--- config.mk ---
export PLATFORM = ihp-sg13g2
export DESIGN_NAME = accessory_adapter
export DESIGN_NICKNAME = d
export VERILOG_FILES = /design/src/rtl/accessory_adapter.sv
export SDC_FILE = /design/constraint.sdc
export NUM_CORES = 1
export LEC_CHECK = 0
export ABC_CLOCK_PERIOD_IN_PS = 1500
export BUFFER_PORTS_ARGS = -buffer_cell sg13g2_buf_4
export CAP_MARGIN = 0
export CELL_PAD_IN_SITES_DETAIL_PLACEMENT = 0
export CELL_PAD_IN_SITES_GLOBAL_PLACEMENT = 1
export CORE_MARGIN = 25
export CORE_UTILIZATION = 48
export CTS_CLUSTER_DIAMETER = 150
export DETAILED_ROUTE_END_ITERATION = 7
export GPL_TIMING_DRIVEN = 1
export HOLD_SLACK_MARGIN = 0.12
export PLACE_DENSITY_LB_ADDON = 0.1
export SLEW_MARGIN = 5
export SYNTH_ARGS = -nofsm -noshare
export SYNTH_HDL_FRONTEND = slang
export SYNTH_SLANG_ARGS = --single-unit
--- constraint.sdc ---
create_clock -name CLOCK -period 1.5 [get_ports CLOCK]
set_input_delay 0.15 -clock CLOCK [delete_from_list [all_inputs] [get_ports CLOCK]]
set_output_delay 0.15 -clock CLOCK [all_outputs]
set_load 0.05 [all_outputs]
--- src/rtl/accessory_adapter.sv ---
// accessory_adapter
//   Bridges a host-side character stream to the computer's serial accessory
//   lines, in two independent directions:
//   - Reader: host characters are buffered in a small FIFO. While the reader
//     is ACTIVE, each PL19_SHIFT_CMD_M20 cycle consumes one bit of the FIFO
//     head, MSB first. The bit is presented on PL19_INPUT.
//   - Punch: each PL20_OUTPUT_SHIFT cycle samples PL20_OUTPUT into a shift
//     register. Every CHAR_BITS bits, the assembled character is offered to
//     the host through a one-entry holding register.
//
// Ports
//   CLOCK, rst                      clock, synchronous active-high reset
//   PL19_START_INPUT/STOP_INPUT     reader start/stop requests (stop wins)
//   PL19_SHIFT_CMD_M20              reader bit-consume strobe
//   PL19_INPUT                      serial bit presented to the computer
//   PL20_OUTPUT, PL20_OUTPUT_SHIFT  punch serial bit and its sample strobe
//   host_in_data/valid/ready        host -> reader FIFO handshake
//   host_out_data/valid/ready       punch -> host handshake
//   clear_flags                     clears the sticky underrun/overflow flags
//   reader_active, underrun, overflow  status
module accessory_adapter #(
  parameter int CHAR_BITS  = 5,
  parameter int FIFO_DEPTH = 4
) (
  input  logic                 CLOCK,
  input  logic                 rst,
  input  logic                 PL19_START_INPUT,
  input  logic                 PL19_STOP_INPUT,
  input  logic                 PL19_SHIFT_CMD_M20,
  output logic                 PL19_INPUT,
  input  logic                 PL20_OUTPUT,
  input  logic                 PL20_OUTPUT_SHIFT,
  input  logic [CHAR_BITS-1:0] host_in_data,
  input  logic                 host_in_valid,
  output logic                 host_in_ready,
  output logic [CHAR_BITS-1:0] host_out_data,
  output logic                 host_out_valid,
  input  logic                 host_out_ready,
  input  logic                 clear_flags,
  output logic                 reader_active,
  output logic                 underrun,
  output logic                 overflow
);

  localparam int PTR_W = (FIFO_DEPTH > 1) ? $clog2(FIFO_DEPTH) : 1;
  localparam int CNT_W = PTR_W + 1;
  localparam int BIT_W = (CHAR_BITS > 1) ? $clog2(CHAR_BITS) : 1;
  localparam logic [BIT_W-1:0] LAST_BIT  = BIT_W'(CHAR_BITS - 1);
  localparam logic [CNT_W-1:0] DEPTH_CNT = CNT_W'(FIFO_DEPTH);

  typedef enum logic [0:0] {
    ST_IDLE   = 1'b0,
    ST_ACTIVE = 1'b1
  } rd_state_e;

  // Reader state
  rd_state_e            state_q, state_d;
  logic [CHAR_BITS-1:0] mem_q [FIFO_DEPTH];
  logic [PTR_W-1:0]     rd_ptr_q, rd_ptr_d;
  logic [PTR_W-1:0]     wr_ptr_q, wr_ptr_d;
  logic [CNT_W-1:0]     count_q, count_d;
  logic [BIT_W-1:0]     bitcnt_q, bitcnt_d;
  logic                 underrun_q, underrun_d;
  logic                 fifo_empty_s;
  logic                 push_s;
  logic                 pop_s;
  logic                 underrun_set_s;
  logic [CHAR_BITS-1:0] head_s;

  // Punch state. The shift register keeps only CHAR_BITS-1 bits; the final
  // bit comes straight from PL20_OUTPUT when the character completes.
  logic [CHAR_BITS-2:0] osr_q, osr_d;
  logic [BIT_W-1:0]     obitcnt_q, obitcnt_d;
  logic                 out_valid_q, out_valid_d;
  logic [CHAR_BITS-1:0] out_data_q, out_data_d;
  logic                 overflow_q, overflow_d;
  logic [CHAR_BITS-1:0] shifted_s;
  logic                 complete_s;
  logic                 drain_s;
  logic                 ovf_set_s;

  assign fifo_empty_s  = (count_q == {CNT_W{1'b0}});
  assign head_s        = mem_q[rd_ptr_q];
  assign host_in_ready = (count_q < DEPTH_CNT);
  assign push_s        = host_in_valid & host_in_ready;

  // Reader FSM next state, bit counter and FIFO pop decision
  always_comb begin
    state_d        = state_q;
    bitcnt_d       = bitcnt_q;
    pop_s          = 1'b0;
    underrun_set_s = 1'b0;
    if ((state_q == ST_ACTIVE) && PL19_SHIFT_CMD_M20 && fifo_empty_s) begin
      underrun_set_s = 1'b1;
    end else begin
      underrun_set_s = 1'b0;
    end
    if (PL19_STOP_INPUT) begin
      // A partially shifted head is discarded; unstarted characters stay.
      state_d  = ST_IDLE;
      bitcnt_d = {BIT_W{1'b0}};
      pop_s    = (bitcnt_q != {BIT_W{1'b0}});
    end else if (state_q == ST_ACTIVE) begin
      if (PL19_SHIFT_CMD_M20 && !fifo_empty_s) begin
        if (bitcnt_q == LAST_BIT) begin
          bitcnt_d = {BIT_W{1'b0}};
          pop_s    = 1'b1;
        end else begin
          bitcnt_d = bitcnt_q + BIT_W'(1);
        end
      end else begin
        bitcnt_d = bitcnt_q;
      end
    end else if (PL19_START_INPUT) begin
      state_d = ST_ACTIVE;
    end else begin
      state_d = state_q;
    end
  end

  // FIFO pointer and occupancy update
  always_comb begin
    rd_ptr_d = pop_s ? (rd_ptr_q + PTR_W'(1)) : rd_ptr_q;
    wr_ptr_d = push_s ? (wr_ptr_q + PTR_W'(1)) : wr_ptr_q;
    case ({push_s, pop_s})
      2'b10:   count_d = count_q + CNT_W'(1);
      2'b01:   count_d = count_q - CNT_W'(1);
      default: count_d = count_q;
    endcase
    if (underrun_set_s) begin
      underrun_d = 1'b1;
    end else if (clear_flags) begin
      underrun_d = 1'b0;
    end else begin
      underrun_d = underrun_q;
    end
  end

  // Serial bit toward the computer: current head bit, MSB first
  always_comb begin
    if ((state_q == ST_ACTIVE) && !fifo_empty_s) begin
      PL19_INPUT = head_s[LAST_BIT - bitcnt_q];
    end else begin
      PL19_INPUT = 1'b0;
    end
  end

  // Punch assembly, holding register load/drain and overflow detection
  always_comb begin
    shifted_s   = {osr_q, PL20_OUTPUT};
    drain_s     = out_valid_q & host_out_ready;
    complete_s  = PL20_OUTPUT_SHIFT & (obitcnt_q == LAST_BIT);
    // Draining in the same cycle frees the register for the new character.
    ovf_set_s   = complete_s & out_valid_q & ~drain_s;
    osr_d       = osr_q;
    obitcnt_d   = obitcnt_q;
    out_valid_d = out_valid_q;
    out_data_d  = out_data_q;
    if (PL20_OUTPUT_SHIFT) begin
      osr_d     = shifted_s[CHAR_BITS-2:0];
      obitcnt_d = complete_s ? {BIT_W{1'b0}} : (obitcnt_q + BIT_W'(1));
    end else begin
      osr_d     = osr_q;
      obitcnt_d = obitcnt_q;
    end
    if (complete_s && !ovf_set_s) begin
      out_valid_d = 1'b1;
      out_data_d  = shifted_s;
    end else if (drain_s) begin
      out_valid_d = 1'b0;
    end else begin
      out_valid_d = out_valid_q;
    end
    if (ovf_set_s) begin
      overflow_d = 1'b1;
    end else if (clear_flags) begin
      overflow_d = 1'b0;
    end else begin
      overflow_d = overflow_q;
    end
  end

  // Control and status registers for both paths
  always_ff @(posedge CLOCK) begin
    if (rst) begin
      state_q     <= ST_IDLE;
      rd_ptr_q    <= {PTR_W{1'b0}};
      wr_ptr_q    <= {PTR_W{1'b0}};
      count_q     <= {CNT_W{1'b0}};
      bitcnt_q    <= {BIT_W{1'b0}};
      underrun_q  <= 1'b0;
      osr_q       <= {(CHAR_BITS-1){1'b0}};
      obitcnt_q   <= {BIT_W{1'b0}};
      out_valid_q <= 1'b0;
      out_data_q  <= {CHAR_BITS{1'b0}};
      overflow_q  <= 1'b0;
    end else begin
      state_q     <= state_d;
      rd_ptr_q    <= rd_ptr_d;
      wr_ptr_q    <= wr_ptr_d;
      count_q     <= count_d;
      bitcnt_q    <= bitcnt_d;
      underrun_q  <= underrun_d;
      osr_q       <= osr_d;
      obitcnt_q   <= obitcnt_d;
      out_valid_q <= out_valid_d;
      out_data_q  <= out_data_d;
      overflow_q  <= overflow_d;
    end
  end

  // FIFO storage; contents are only meaningful below the occupancy count
  always_ff @(posedge CLOCK) begin
    if (push_s) begin
      mem_q[wr_ptr_q] <= host_in_data;
    end
  end

  assign reader_active  = (state_q == ST_ACTIVE);
  assign underrun       = underrun_q;
  assign overflow       = overflow_q;
  assign host_out_valid = out_valid_q;
  assign host_out_data  = out_data_q;

endmodule
==> results of run 1 <==
-- placed cells by master, fill, tap and decap left out, drive strengths merged --
master	n
nand2b	9
a21oi	12
or2	1
or3	2
a221oi	2
dlygate4sd3	10
a22oi	3
nor3	10
and3	1
nor2	22
dfrbpq	48
mux2	23
buf	40
nand3	1
xnor2	7
nor2b	6
inv	9
mux4	5
nand2	24
nor4	3
a21o	1
o21ai	6
tiehi	48
xor2	1
-- layout make-up --
| class | count | share of cell area, % |
|---|---|---|
| clock buffers | 9 | 2.56 |
| flip-flops and latches | 48 | 46.0 |
| inverters | 9 | 0.994 |
| tie cells | 48 | 6.81 |
| repair buffers | 41 | 11.1 |
| multi-input cells | 139 | 32.5 |
-- power groups by stage --
stage / logic [mW] / clock network [mW] / registers, mW
6_report: 0.376 / 0.485 / 2.19
5_1_grt: 0.418 / 0.561 / 2.21
4_1_cts: 0.379 / 0.509 / 2.19
3_5_place_dp: 0.361 / 0 / 2.21
3_3_place_gp: 0.357 / 0 / 2.22
2_1_floorplan: 0.286 / 0 / 2.18
-- sequential cells by signal (all words and copies together) (netlist names), 2 cells and up, named ones only --
name,cells
bitcnt_q,3
count_q,3
host_out_data,5
mem_q,20
obitcnt_q,3
osr_q,4
rd_ptr_q,2
wr_ptr_q,2
-- through the flow --
step           total power, mW  cells  cell area, sq um  utilization [%]  worst slack [ns]
2_1_floorplan             2.46    249              4470                -            0.0536
3_3_place_gp              2.57    275              4820             57.6             0.310
3_5_place_dp              2.58    275              4820             57.6             0.288
4_1_cts                   3.08    294              5110             61.1            0.0546
5_1_grt                   3.19    294              5110             61.2            0.0535
6_report                  3.05    294              5110             61.2             0.165
-- final timing paths --
check                   startpoint               end  slack, ns
setup / recovery              flop        PL19_INPUT       0.17
hold / removal      host_out_ready    host_out_valid       0.16
setup reg to reg        count_q[0]       bitcnt_q[0]       0.18
hold reg to reg   host_out_data[0]  host_out_data[0]       0.31
-- timing repair --
action | in CTS | in global routing
setup endpoints to repair | 0 | 1
hold buffers | 10 | 0
gates resized for setup | 0 | 1
hold endpoints to repair | 27 | 0
-- critical path: cells and delay by family (launching register included) --
family	cells	cell delay [ns]
buf+inv	1	0.18
simple gates	2	0.20
mux	1	0.22
compound gates	2	0.13
flops	1	0.24
-- cell families (layout without fill, tap and decap cells) --
group,after synthesis,count (layout)
DFF,48,48
AOI/OAI and AO/OA,24,24
xor gates and xnor gates,8,8
and+or+nand+nor,79,79
buffers and inverters,14,59
other,1,48
muxes,28,28
-- layer usage --
metal | vias up | part of all wire [%] | GRT usage [%]
Metal5 | - | 0 | 0
Metal4 | 0 | 1.0 | 0
Metal3 | 10 | 46 | 7.66
Metal2 | 677 | 53 | 11.8
Metal1 | 879 | - | -
==> metrics.txt, run 1 <==
# TYPE chip_impl_metric gauge
chip_impl_info{name="status",value="completed"} 1
chip_impl_metric{name="tritoncts_num_sinks",unit=""} 48
chip_impl_metric{name="num-nets-final",unit=""} 311
chip_impl_metric{name="power_density",unit="mW/mm^2"} 596
chip_impl_metric{name="synth_top_area_share",unit="%"} 57.0
chip_impl_metric{name="yosys_warnings",unit=""} 1
chip_impl_metric{name="synth_xor_xnor_area_share",unit="%"} 2.82
chip_impl_metric{name="p_sw_share",unit="%"} 16.6
chip_impl_metric{name="fanout_violations",unit=""} 0
chip_impl_metric{name="route.metal3.wl",unit="mm"} 2.89
chip_impl_metric{name="detailedRoute.firstPassIterationCount",unit=""} 6
chip_impl_metric{name="max_cap_violations",unit=""} 0
chip_impl_metric{name="crit_path_max_incr_delay",unit="ns"} 0.24
chip_impl_metric{name="placement_rows",unit=""} 24
chip_impl_metric{name="yosysSeqAreaShare",unit="%"} 57.0
chip_impl_metric{name="synth-compound-area-share",unit="%"} 5.76
chip_impl_metric{name="routed_wirelength_normalized_by_instance_count",unit="microns"} 21.4
chip_impl_metric{name="finalHoldWorstSlack",unit="ns"} 0.156
chip_impl_metric{name="wl_metal2",unit="mm"} 3.35
chip_impl_metric{name="ctsHtreeMaxLevel",unit=""} 3
chip_impl_info{name="netlist_top_cells_area",value="sg13g2_dfrbpq_1 (57%), sg13g2_mux2_1 (10%), sg13g2_mux4_1 (4.6%), sg13g2_nand2_1 (4.2%), sg13g2_nor2_1 (3.5%)"} 1
chip_impl_info{name="timing.hold.worst.class",value="in -> reg"} 1
chip_impl_metric{name="overflow",unit=""} 0
chip_impl_info{name="end_kind",value="output port"} 1
chip_impl_metric{name="total_detailed_routing_wirelength",unit="mm"} 6.30
chip_impl_info{name="synth_comb_area_leader",value="simple AND/OR/NAND/NOR gates"} 1
chip_impl_metric{name="gp_congestion",unit=""} 0.498
chip_impl_metric{name="dieArea",unit="sq mm"} 0.0204
chip_impl_metric{name="worst_path_arrival",unit="ns"} 1.18
chip_impl_metric{name="tap-cell-count",unit=""} 0
chip_impl_metric{name="cp_data_required_time",unit="ns"} 1.35
chip_impl_metric{name="multiInputGateArea",unit="sq mm"} 0.00166
chip_impl_info{name="yosysMostFrequentCell",value="sg13g2_dfrbpq_1"} 1
chip_impl_metric{name="grt_start_max_net_pins",unit=""} 9
chip_impl_metric{name="final_hold_viol_count",unit=""} 0
chip_impl_metric{name="grt_pass1_vias",unit=""} 1700
chip_impl_metric{name="synth_simple_gate_area_share",unit="%"} 16.9
chip_impl_metric{name="ff2ff_path_depth",unit=""} 6
chip_impl_metric{name="clock_path_buffers",unit=""} 2
chip_impl_metric{name="worst_max_slew_margin_expressed_relative_to_the_limit",unit="%"} 87.3
chip_impl_metric{name="chipHeight",unit="microns"} 143
chip_impl_metric{name="power_frac_clock",unit="%"} 15.9
chip_impl_info{name="synthDominantAreaCellType",value="sg13g2_dfrbpq_1"} 1
chip_impl_metric{name="ant_nets",unit=""} 0
chip_impl_metric{name="metal4_length",unit="microns"} 63
chip_impl_metric{name="grtUsageTotal",unit="%"} 4.75
chip_impl_metric{name="synthesis.instances",unit=""} 202
chip_impl_metric{name="synth_seq_cells",unit=""} 48
chip_impl_metric{name="initial_utilization",unit="%"} 49.3
chip_impl_metric{name="cts_buffers",unit=""} 9
chip_impl_metric{name="total_switching_power",unit="uW"} 505
chip_impl_info{name="crit_path_start_kind",value="flop"} 1
chip_impl_metric{name="insertion_delay",unit="ns"} 0.23
chip_impl_info{name="crit_path_top_delay_cell",value="sg13g2_dfrbpq_2"} 1
chip_impl_metric{name="antenna_cells",unit=""} 0
chip_impl_metric{name="pins_over_slew_limit",unit=""} 0
chip_impl_info{name="criticalPathCategory",value="reg -> out"} 1
chip_impl_info{name="synth_commonest_cells",value="sg13g2_dfrbpq_1 (48), sg13g2_nand2_1 (24), sg13g2_mux2_1 (23)"} 1
chip_impl_metric{name="detailed_placer_s_ending_hpwl",unit="mm"} 4.85
chip_impl_metric{name="route.vias.total",unit=""} 1566
chip_impl_metric{name="die_width",unit="microns"} 143
chip_impl_info{name="cts_tree",value="done"} 1
chip_impl_metric{name="placement.io_buffers",unit=""} 25
chip_impl_metric{name="final.setup.tns",unit="ns"} 0
chip_impl_metric{name="register_area",unit="sq mm"} 0.00235
chip_impl_metric{name="finalCriticalPeriod",unit="ns"} 1.33
chip_impl_metric{name="core_area",unit="sq mm"} 0.00836
chip_impl_metric{name="grt_antenna_before_repair",unit=""} 0
chip_impl_metric{name="floorplan.io_pins",unit=""} 26
chip_impl_info{name="rsz0062_at_grt",value="no"} 1
chip_impl_metric{name="power_frac_comb",unit="%"} 12.3
chip_impl_metric{name="max_clock_freq",unit="GHz"} 0.749
chip_impl_info{name="cts_root_buffer",value="sg13g2_buf_4"} 1
chip_impl_metric{name="whs_path_depth",unit=""} 4
chip_impl_metric{name="skew",unit="ns"} 0.00364
chip_impl_metric{name="timing.critical_path.fanout_max",unit=""} 5
chip_impl_metric{name="post_route_cells_drive_above_1_share",unit="%"} 15.6
chip_impl_metric{name="yosys-mux-area-fraction",unit="%"} 14.7
chip_impl_metric{name="leakagePower",unit="nW"} 231
chip_impl_metric{name="area_delta_synth_final",unit="%"} 24.0
chip_impl_metric{name="drc",unit=""} 0
chip_impl_metric{name="grt_first_pass_wirelength",unit="mm"} 10.4
chip_impl_metric{name="seq_power_share",unit="%"} 71.8
chip_impl_metric{name="fin_crit_sh",unit="%"} 89.0
chip_impl_metric{name="fillerInstances",unit=""} 434
chip_impl_metric{name="synth.avg_cell_area",unit="sq um"} 20.4
chip_impl_info{name="synth_flop_cell",value="sg13g2_dfrbpq_1"} 1
chip_impl_metric{name="drt_iter0_drc",unit=""} 79
chip_impl_metric{name="ir_drop",unit="V"} 0.00940
chip_impl_metric{name="cellInternalPower",unit="mW"} 2.54
chip_impl_metric{name="clock_transition_time_at_the_flip_flop_clock_pins_of_the_worst_setup_and_hold_paths",unit="ns"} 0.05
chip_impl_metric{name="yosys.cell_types.count",unit=""} 30
chip_impl_metric{name="timing.final.setup_violations",unit=""} 0
chip_impl_metric{name="detail_route.vias_per_cell",unit=""} 5.33
chip_impl_info{name="critical_path.cell_chain",value="mux4_1 > nand2b_1 > a21oi_1 > a221oi_1 > nor4_1 > buf_4"} 1
chip_impl_metric{name="worst-slew-pin-transition",unit="ns"} 0.319
chip_impl_metric{name="postCtsSetupRepairBufs",unit=""} 0
chip_impl_metric{name="syn-cell-area",unit="sq mm"} 0.00412
No activity file was read; power rests on OpenSTA's default activity.
==> run 2: changes to the inputs <==
--- a/config.mk
+++ b/config.mk
@@ -5,7 +5,7 @@
 export SDC_FILE = /design/constraint.sdc
 export NUM_CORES = 1
 export LEC_CHECK = 0
-export ABC_CLOCK_PERIOD_IN_PS = 1500
+export ABC_CLOCK_PERIOD_IN_PS = 1350
 export BUFFER_PORTS_ARGS = -buffer_cell sg13g2_buf_4
 export CAP_MARGIN = 0
 export CELL_PAD_IN_SITES_DETAIL_PLACEMENT = 0
==> constraint.sdc (replaced) <==
create_clock -name CLOCK -period 1.35 [get_ports CLOCK]
set_input_delay 0.135 -clock CLOCK [delete_from_list [all_inputs] [get_ports CLOCK]]
set_output_delay 0.135 -clock CLOCK [all_outputs]
set_load 0.05 [all_outputs]
==> metrics.txt, run 2 (same netlist as run 1, synthesis figures left out) <==
# TYPE chip_impl_metric gauge
chip_impl_metric{name="gp_congestion",unit=""} 0.490
chip_impl_metric{name="pins_over_slew_limit",unit=""} 0
chip_impl_metric{name="insertion_delay",unit="ns"} 0.23
chip_impl_metric{name="fillerInstances",unit=""} 437
chip_impl_metric{name="grt_pass1_vias",unit=""} 1673
chip_impl_metric{name="ir_drop",unit="V"} 0.00346
chip_impl_metric{name="floorplan.io_pins",unit=""} 26
chip_impl_metric{name="skew",unit="ns"} 0.00325
chip_impl_metric{name="worst-slew-pin-transition",unit="ns"} 0.288
chip_impl_metric{name="clock_path_buffers",unit=""} 2
chip_impl_metric{name="fanout_violations",unit=""} 0
chip_impl_metric{name="num-nets-final",unit=""} 314
chip_impl_metric{name="route.vias.total",unit=""} 1573
chip_impl_metric{name="core_area",unit="sq mm"} 0.00836
chip_impl_metric{name="cp_data_required_time",unit="ns"} 1.22
chip_impl_metric{name="ant_nets",unit=""} 0
chip_impl_info{name="timing.hold.worst.class",value="in -> reg"} 1
chip_impl_info{name="criticalPathCategory",value="reg -> out"} 1
chip_impl_info{name="layout.cells.most_common_list",value="sg13g2_tiehi (48), sg13g2_dfrbpq_1 (47), sg13g2_buf_4 (33)"} 1
chip_impl_metric{name="multiInputGateArea",unit="sq mm"} 0.00167
chip_impl_metric{name="final_hold_viol_count",unit=""} 0
chip_impl_metric{name="grt_first_pass_wirelength",unit="mm"} 10.3
chip_impl_metric{name="post-place-cells",unit=""} 279
chip_impl_metric{name="placement.io_buffers",unit=""} 25
chip_impl_metric{name="post_route_cells_drive_above_1_share",unit="%"} 16.2
chip_impl_metric{name="worst_max_slew_margin_expressed_relative_to_the_limit",unit="%"} 88.5
chip_impl_info{name="cts_root_buffer",value="sg13g2_buf_4"} 1
chip_impl_info{name="cts_tree",value="done"} 1
chip_impl_metric{name="timing.critical_path.fanout_max",unit=""} 5
chip_impl_metric{name="chipHeight",unit="microns"} 143
chip_impl_info{name="end_kind",value="output port"} 1
chip_impl_metric{name="grt_start_max_net_pins",unit=""} 9
chip_impl_info{name="rsz0062_at_grt",value="yes"} 1
chip_impl_metric{name="drc",unit=""} 0
chip_impl_metric{name="routed_wirelength_normalized_by_instance_count",unit="microns"} 21.5
chip_impl_metric{name="stdcell_count",unit=""} 297
chip_impl_metric{name="overflow",unit=""} 0
chip_impl_metric{name="max_cap_violations",unit=""} 0
chip_impl_metric{name="grtUsageTotal",unit="%"} 4.70
chip_impl_info{name="crit_path_start_kind",value="flop"} 1
chip_impl_info{name="status",value="completed"} 1
chip_impl_metric{name="antenna_cells",unit=""} 0
chip_impl_metric{name="fin_crit_sh",unit="%"} 95.3
chip_impl_metric{name="postCtsSetupRepairBufs",unit=""} 0
chip_impl_metric{name="detail_route.vias_per_cell",unit=""} 5.30
chip_impl_metric{name="initial_utilization",unit="%"} 49.3
chip_impl_info{name="max_flop_register",value="mem_q"} 1
chip_impl_metric{name="tritoncts_num_sinks",unit=""} 48
chip_impl_metric{name="die_width",unit="microns"} 143
chip_impl_metric{name="area_delta_synth_final",unit="%"} 24.8
chip_impl_metric{name="finalHoldWorstSlack",unit="ns"} 0.150
chip_impl_metric{name="placement_rows",unit=""} 24
chip_impl_metric{name="timing.final.setup_violations",unit=""} 0
chip_impl_metric{name="total_detailed_routing_wirelength",unit="mm"} 6.38
chip_impl_metric{name="finalCriticalPeriod",unit="ns"} 1.29
chip_impl_metric{name="register_area",unit="sq mm"} 0.00235
chip_impl_metric{name="detailedRoute.firstPassIterationCount",unit=""} 4
chip_impl_metric{name="worst_path_arrival",unit="ns"} 1.15
chip_impl_metric{name="cts_buffers",unit=""} 9
chip_impl_metric{name="dieArea",unit="sq mm"} 0.0204
chip_impl_metric{name="leakagePower",unit="nW"} 227
chip_impl_metric{name="detailed_placer_s_ending_hpwl",unit="mm"} 4.91
chip_impl_metric{name="flip_flop_count_of_the_largest_register_all_copies_and_words_added",unit=""} 20
chip_impl_metric{name="ctsHtreeMaxLevel",unit=""} 3
chip_impl_metric{name="final.setup.tns",unit="ns"} 0
chip_impl_metric{name="clock_transition_time_at_the_flip_flop_clock_pins_of_the_worst_setup_and_hold_paths",unit="ns"} 0.04
chip_impl_metric{name="max_clock_freq",unit="GHz"} 0.777
chip_impl_metric{name="tap-cell-count",unit=""} 0
chip_impl_info{name="leading_cell_type_in_the_layout_fill_and_taps_excluded",value="sg13g2_tiehi"} 1
chip_impl_metric{name="power_density",unit="mW/mm^2"} 661
chip_impl_metric{name="grt_antenna_before_repair",unit=""} 0
chip_impl_metric{name="drt_iter0_drc",unit=""} 49
[run 2: layout make-up]
class	count	area share, %
sequential	48	45.7
multi-input combinational	139	32.5
timing repair buffer	44	11.5
tie	48	6.77
clock buffer	9	2.54
inverter	9	0.987
[run 2: critical path, stage by stage, from the launching register on]
cell and delay [ns]:
sg13g2_dfrbpq_2 0.27, sg13g2_mux4_1 0.25, sg13g2_nand2b_1 0.04, sg13g2_a21oi_1 0.06
sg13g2_a221oi_1 0.12, sg13g2_nor4_2 0.07, sg13g2_buf_8 0.10
[run 2: path summary, 6_finish.rpt]
check	from	end	slack (ns)	cells past startpoint
min reg2reg	osr_q[3]	host_out_data[4]	0.30	2
min	host_out_ready	host_out_valid	0.15	4
max	flop	PL19_INPUT	0.06	6
max reg2reg	bitcnt_q[1]	count_q[1]	0.20	5
[run 2: report_power, final]
part | switching, mW | total, mW | internal [mW]
Combinational | 0.161 | 0.430 | 0.269
Sequential | 0.115 | 2.43 | 2.31
Clock | 0.297 | 0.542 | 0.245
Total | 0.574 | 3.40 | 2.83
[run 2: per-stage QoR]
stage	cell area [sq um]	utilization, %	setup slack, ns	total power, mW
after floorplan	4480	-	0.158	2.74
after global placement	4860	58.1	0.221	2.86
after detailed placement	4860	58.1	0.199	2.87
after CTS	5140	61.4	0.0433	3.43
after global routing	5150	61.6	-0.0142	3.54
final	5150	61.6	0.0635	3.40
[run 2: what timing repair did]
item                                    in CTS  in global routing
gates resized for setup                      1                  2
endpoints found under the setup margin       1                  1
hold endpoints to repair                    27                  0
hold buffers                                 9                  0
[run 2: routing by layer]
layer / global-route usage [%] / routed length (microns) / vias to the layer above
Metal5: 0 / 0 / -
Metal4: 0 / 48 / 0
Metal3: 7.23 / 2770 / 10
Metal2: 12.1 / 3560 / 677
Metal1: - / - / 886
==> run 3: changes to the inputs <==
--- a/config.mk
+++ b/config.mk
@@ -5,7 +5,7 @@
 export SDC_FILE = /design/constraint.sdc
 export NUM_CORES = 1
 export LEC_CHECK = 0
-export ABC_CLOCK_PERIOD_IN_PS = 1350
+export ABC_CLOCK_PERIOD_IN_PS = 1400
 export BUFFER_PORTS_ARGS = -buffer_cell sg13g2_buf_4
 export CAP_MARGIN = 0
 export CELL_PAD_IN_SITES_DETAIL_PLACEMENT = 0
@@ -17,6 +17,7 @@
 export GPL_TIMING_DRIVEN = 1
 export HOLD_SLACK_MARGIN = 0.12
 export PLACE_DENSITY_LB_ADDON = 0.1
+export RECOVER_POWER = 50
 export SLEW_MARGIN = 5
 export SYNTH_ARGS = -nofsm -noshare
 export SYNTH_HDL_FRONTEND = slang
==> constraint.sdc (replaced) <==
create_clock -name CLOCK -period 1.4 [get_ports CLOCK]
set_input_delay 0.14 -clock CLOCK [delete_from_list [all_inputs] [get_ports CLOCK]]
set_output_delay 0.14 -clock CLOCK [all_outputs]
set_load 0.05 [all_outputs]
==> metrics.txt, run 3 (same netlist as run 1, synthesis figures left out) <==
# TYPE chip_impl_metric gauge
chip_impl_info{name="status",value="completed"} 1
chip_impl_metric{name="worst-slew-pin-transition",unit="ns"} 0.356
chip_impl_metric{name="placement.io_buffers",unit=""} 25
chip_impl_metric{name="reg2reg_setup_slack",unit="ns"} 0.18
chip_impl_metric{name="metal4_length",unit="microns"} 33
chip_impl_metric{name="grt_first_pass_wirelength",unit="mm"} 10.4
chip_impl_metric{name="initial_utilization",unit="%"} 49.3
chip_impl_metric{name="grt_pass1_vias",unit=""} 1718
chip_impl_metric{name="routed_wirelength_normalized_by_instance_count",unit="microns"} 21.6
chip_impl_metric{name="grt_start_max_net_pins",unit=""} 9
chip_impl_metric{name="ff2ff_path_depth",unit=""} 5
chip_impl_info{name="hold_end",value="host_out_valid"} 1
chip_impl_metric{name="worst_path_arrival",unit="ns"} 1.16
chip_impl_metric{name="whs_path_depth",unit=""} 4
chip_impl_metric{name="timing.critical_path.fanout_max",unit=""} 5
chip_impl_info{name="cts_root_buffer",value="sg13g2_buf_4"} 1
chip_impl_metric{name="insertion_delay",unit="ns"} 0.23
chip_impl_info{name="timing.hold.worst.class",value="in -> reg"} 1
chip_impl_metric{name="clock_path_buffers",unit=""} 2
chip_impl_metric{name="route.metal3.wl",unit="mm"} 2.84
chip_impl_metric{name="post_route_cells_drive_above_1_share",unit="%"} 11.6
chip_impl_info{name="r2r-start",value="count_q[0]"} 1
chip_impl_metric{name="antenna_cells",unit=""} 0
chip_impl_metric{name="fin_crit_sh",unit="%"} 93.2
chip_impl_metric{name="finalCriticalPeriod",unit="ns"} 1.30
chip_impl_metric{name="route.vias.total",unit=""} 1537
chip_impl_metric{name="num-nets-final",unit=""} 311
chip_impl_metric{name="power_density",unit="mW/mm^2"} 650
chip_impl_metric{name="ir_drop",unit="V"} 0.00335
chip_impl_metric{name="tritoncts_num_sinks",unit=""} 48
chip_impl_metric{name="postCtsSetupRepairBufs",unit=""} 0
chip_impl_metric{name="drt_iter0_drc",unit=""} 62
chip_impl_info{name="rsz0062_at_grt",value="no"} 1
chip_impl_info{name="rr_endpoint",value="count_q[1]"} 1
chip_impl_metric{name="leakagePower",unit="nW"} 230
chip_impl_metric{name="grt_antenna_before_repair",unit=""} 0
chip_impl_metric{name="timing.final.setup_violations",unit=""} 0
chip_impl_metric{name="die_width",unit="microns"} 143
chip_impl_metric{name="final_hold_viol_count",unit=""} 0
chip_impl_metric{name="overflow",unit=""} 0
chip_impl_info{name="min_from",value="host_out_ready"} 1
chip_impl_metric{name="total_power",unit="mW"} 3.27
chip_impl_metric{name="max_cap_violations",unit=""} 0
chip_impl_metric{name="pins_over_slew_limit",unit=""} 0
chip_impl_metric{name="wl_metal2",unit="mm"} 3.47
chip_impl_metric{name="core_area",unit="sq mm"} 0.00836
chip_impl_info{name="max_flop_register",value="mem_q"} 1
chip_impl_info{name="end_kind",value="output port"} 1
chip_impl_metric{name="grtUsageTotal",unit="%"} 4.66
chip_impl_metric{name="clock_transition_time_at_the_flip_flop_clock_pins_of_the_worst_setup_and_hold_paths",unit="ns"} 0.05
chip_impl_metric{name="ant_nets",unit=""} 0
chip_impl_metric{name="cts_buffers",unit=""} 9
chip_impl_metric{name="placement_rows",unit=""} 24
chip_impl_metric{name="flip_flop_count_of_the_largest_register_all_copies_and_words_added",unit=""} 20
chip_impl_metric{name="finalHoldWorstSlack",unit="ns"} 0.158
chip_impl_metric{name="ctsHtreeMaxLevel",unit=""} 3
chip_impl_metric{name="fanout_violations",unit=""} 0
chip_impl_metric{name="area_delta_synth_final",unit="%"} 22.0
chip_impl_metric{name="gp_congestion",unit=""} 0.491
chip_impl_info{name="criticalPathCategory",value="reg -> out"} 1
chip_impl_metric{name="detailedRoute.firstPassIterationCount",unit=""} 4
chip_impl_metric{name="total_detailed_routing_wirelength",unit="mm"} 6.35
chip_impl_info{name="layout.cells.most_common_list",value="sg13g2_tiehi (48), sg13g2_dfrbpq_1 (47), sg13g2_nand2_1 (24), sg13g2_buf_4 (24), sg13g2_mux2_1 (23)"} 1
chip_impl_metric{name="max_clock_freq",unit="GHz"} 0.766
chip_impl_metric{name="worst_max_slew_margin_expressed_relative_to_the_limit",unit="%"} 85.8
chip_impl_info{name="cts_tree",value="done"} 1
chip_impl_metric{name="detailed_placer_s_ending_hpwl",unit="mm"} 4.89
chip_impl_info{name="leading_cell_type_in_the_layout_fill_and_taps_excluded",value="sg13g2_tiehi"} 1
chip_impl_metric{name="floorplan.io_pins",unit=""} 26
chip_impl_metric{name="chipHeight",unit="microns"} 143
chip_impl_metric{name="final.setup.tns",unit="ns"} 0
chip_impl_metric{name="detail_route.vias_per_cell",unit=""} 5.23
chip_impl_metric{name="skew",unit="ns"} 0.00834
chip_impl_metric{name="dieArea",unit="sq mm"} 0.0204
chip_impl_metric{name="drc",unit=""} 0
chip_impl_info{name="crit_path_start_kind",value="flop"} 1
chip_impl_metric{name="tap-cell-count",unit=""} 0
chip_impl_metric{name="cp_data_required_time",unit="ns"} 1.26
==> run 3: changes by cell type in the layout (fill, tap and decap cells not counted) <==
cell,before,now
sg13g2_nor2b_1,5,6
sg13g2_buf_8,1,0
sg13g2_nor2_2,2,0
sg13g2_nor2b_2,1,0
sg13g2_buf_4,33,24
sg13g2_buf_2,1,0
sg13g2_buf_1,9,17
sg13g2_nor2_1,20,22
==> run 3: critical path, cell delays in order, from the launching register on <==
cell	delay, ns
sg13g2_dfrbpq_2	0.24
sg13g2_mux4_1	0.22
sg13g2_nand2b_1	0.06
sg13g2_a21oi_1	0.08
sg13g2_a221oi_1	0.06
sg13g2_nor4_2	0.12
sg13g2_buf_4	0.17
==> run 3: power by group <==
group	total, mW	internal [mW]	switching (mW)
Sequential	2.34	2.23	0.110
Combinational	0.402	0.251	0.151
Clock	0.525	0.237	0.289
==> run 3: per-layer routing <==
| metal | vias to the layer above | share of wire [%] | track usage [%] |
|---|---|---|---|
| Metal5 | - | 0 | 0 |
| Metal4 | 0 | 0.52 | 0 |
| Metal3 | 4 | 45 | 7.46 |
| Metal2 | 653 | 55 | 11.7 |
| Metal1 | 880 | - | - |
==> run 3: stage by stage <==
step                instance area [sq um]  std cells  util [%]  worst slack, ns
finish                               5030        294      60.2           0.0952
global route                         5030        294      60.2          0.00740
CTS                                  5110        294      61.2           0.0810
detailed placement                   4840        276      57.8            0.197
global placement                     4840        276      57.8            0.223
floorplan                            4480        249         -            0.208
==> run 3: layout make-up <==
class                           count  area, sq um
Sequential cell                    48         2350
Fill cell                         453         3330
Timing Repair Buffer               41          488
Clock buffer                        9          131
Tie cell                           48          348
Inverter                            9         50.8
Multi-Input combinational cell    139         1660
==> run 3: how the worst max path moves through the flow <==
stage                   from          to  cells after the start
6_report                flop  PL19_INPUT                      6
3_3_place_gp     bitcnt_q[0]  count_q[1]                      5
5_1_grt                 flop  PL19_INPUT                      6
3_5_place_dp      count_q[0]  count_q[1]                      5
4_1_cts                 flop  PL19_INPUT                      6
2_1_floorplan  reader_active  count_q[1]                      5
==> run 3: what timing repair did <==
item                                    CTS  global route
gates resized for setup                   1             0
endpoints found under the setup margin    1             0
hold buffers                              9             0
endpoints found under the hold margin    29             0
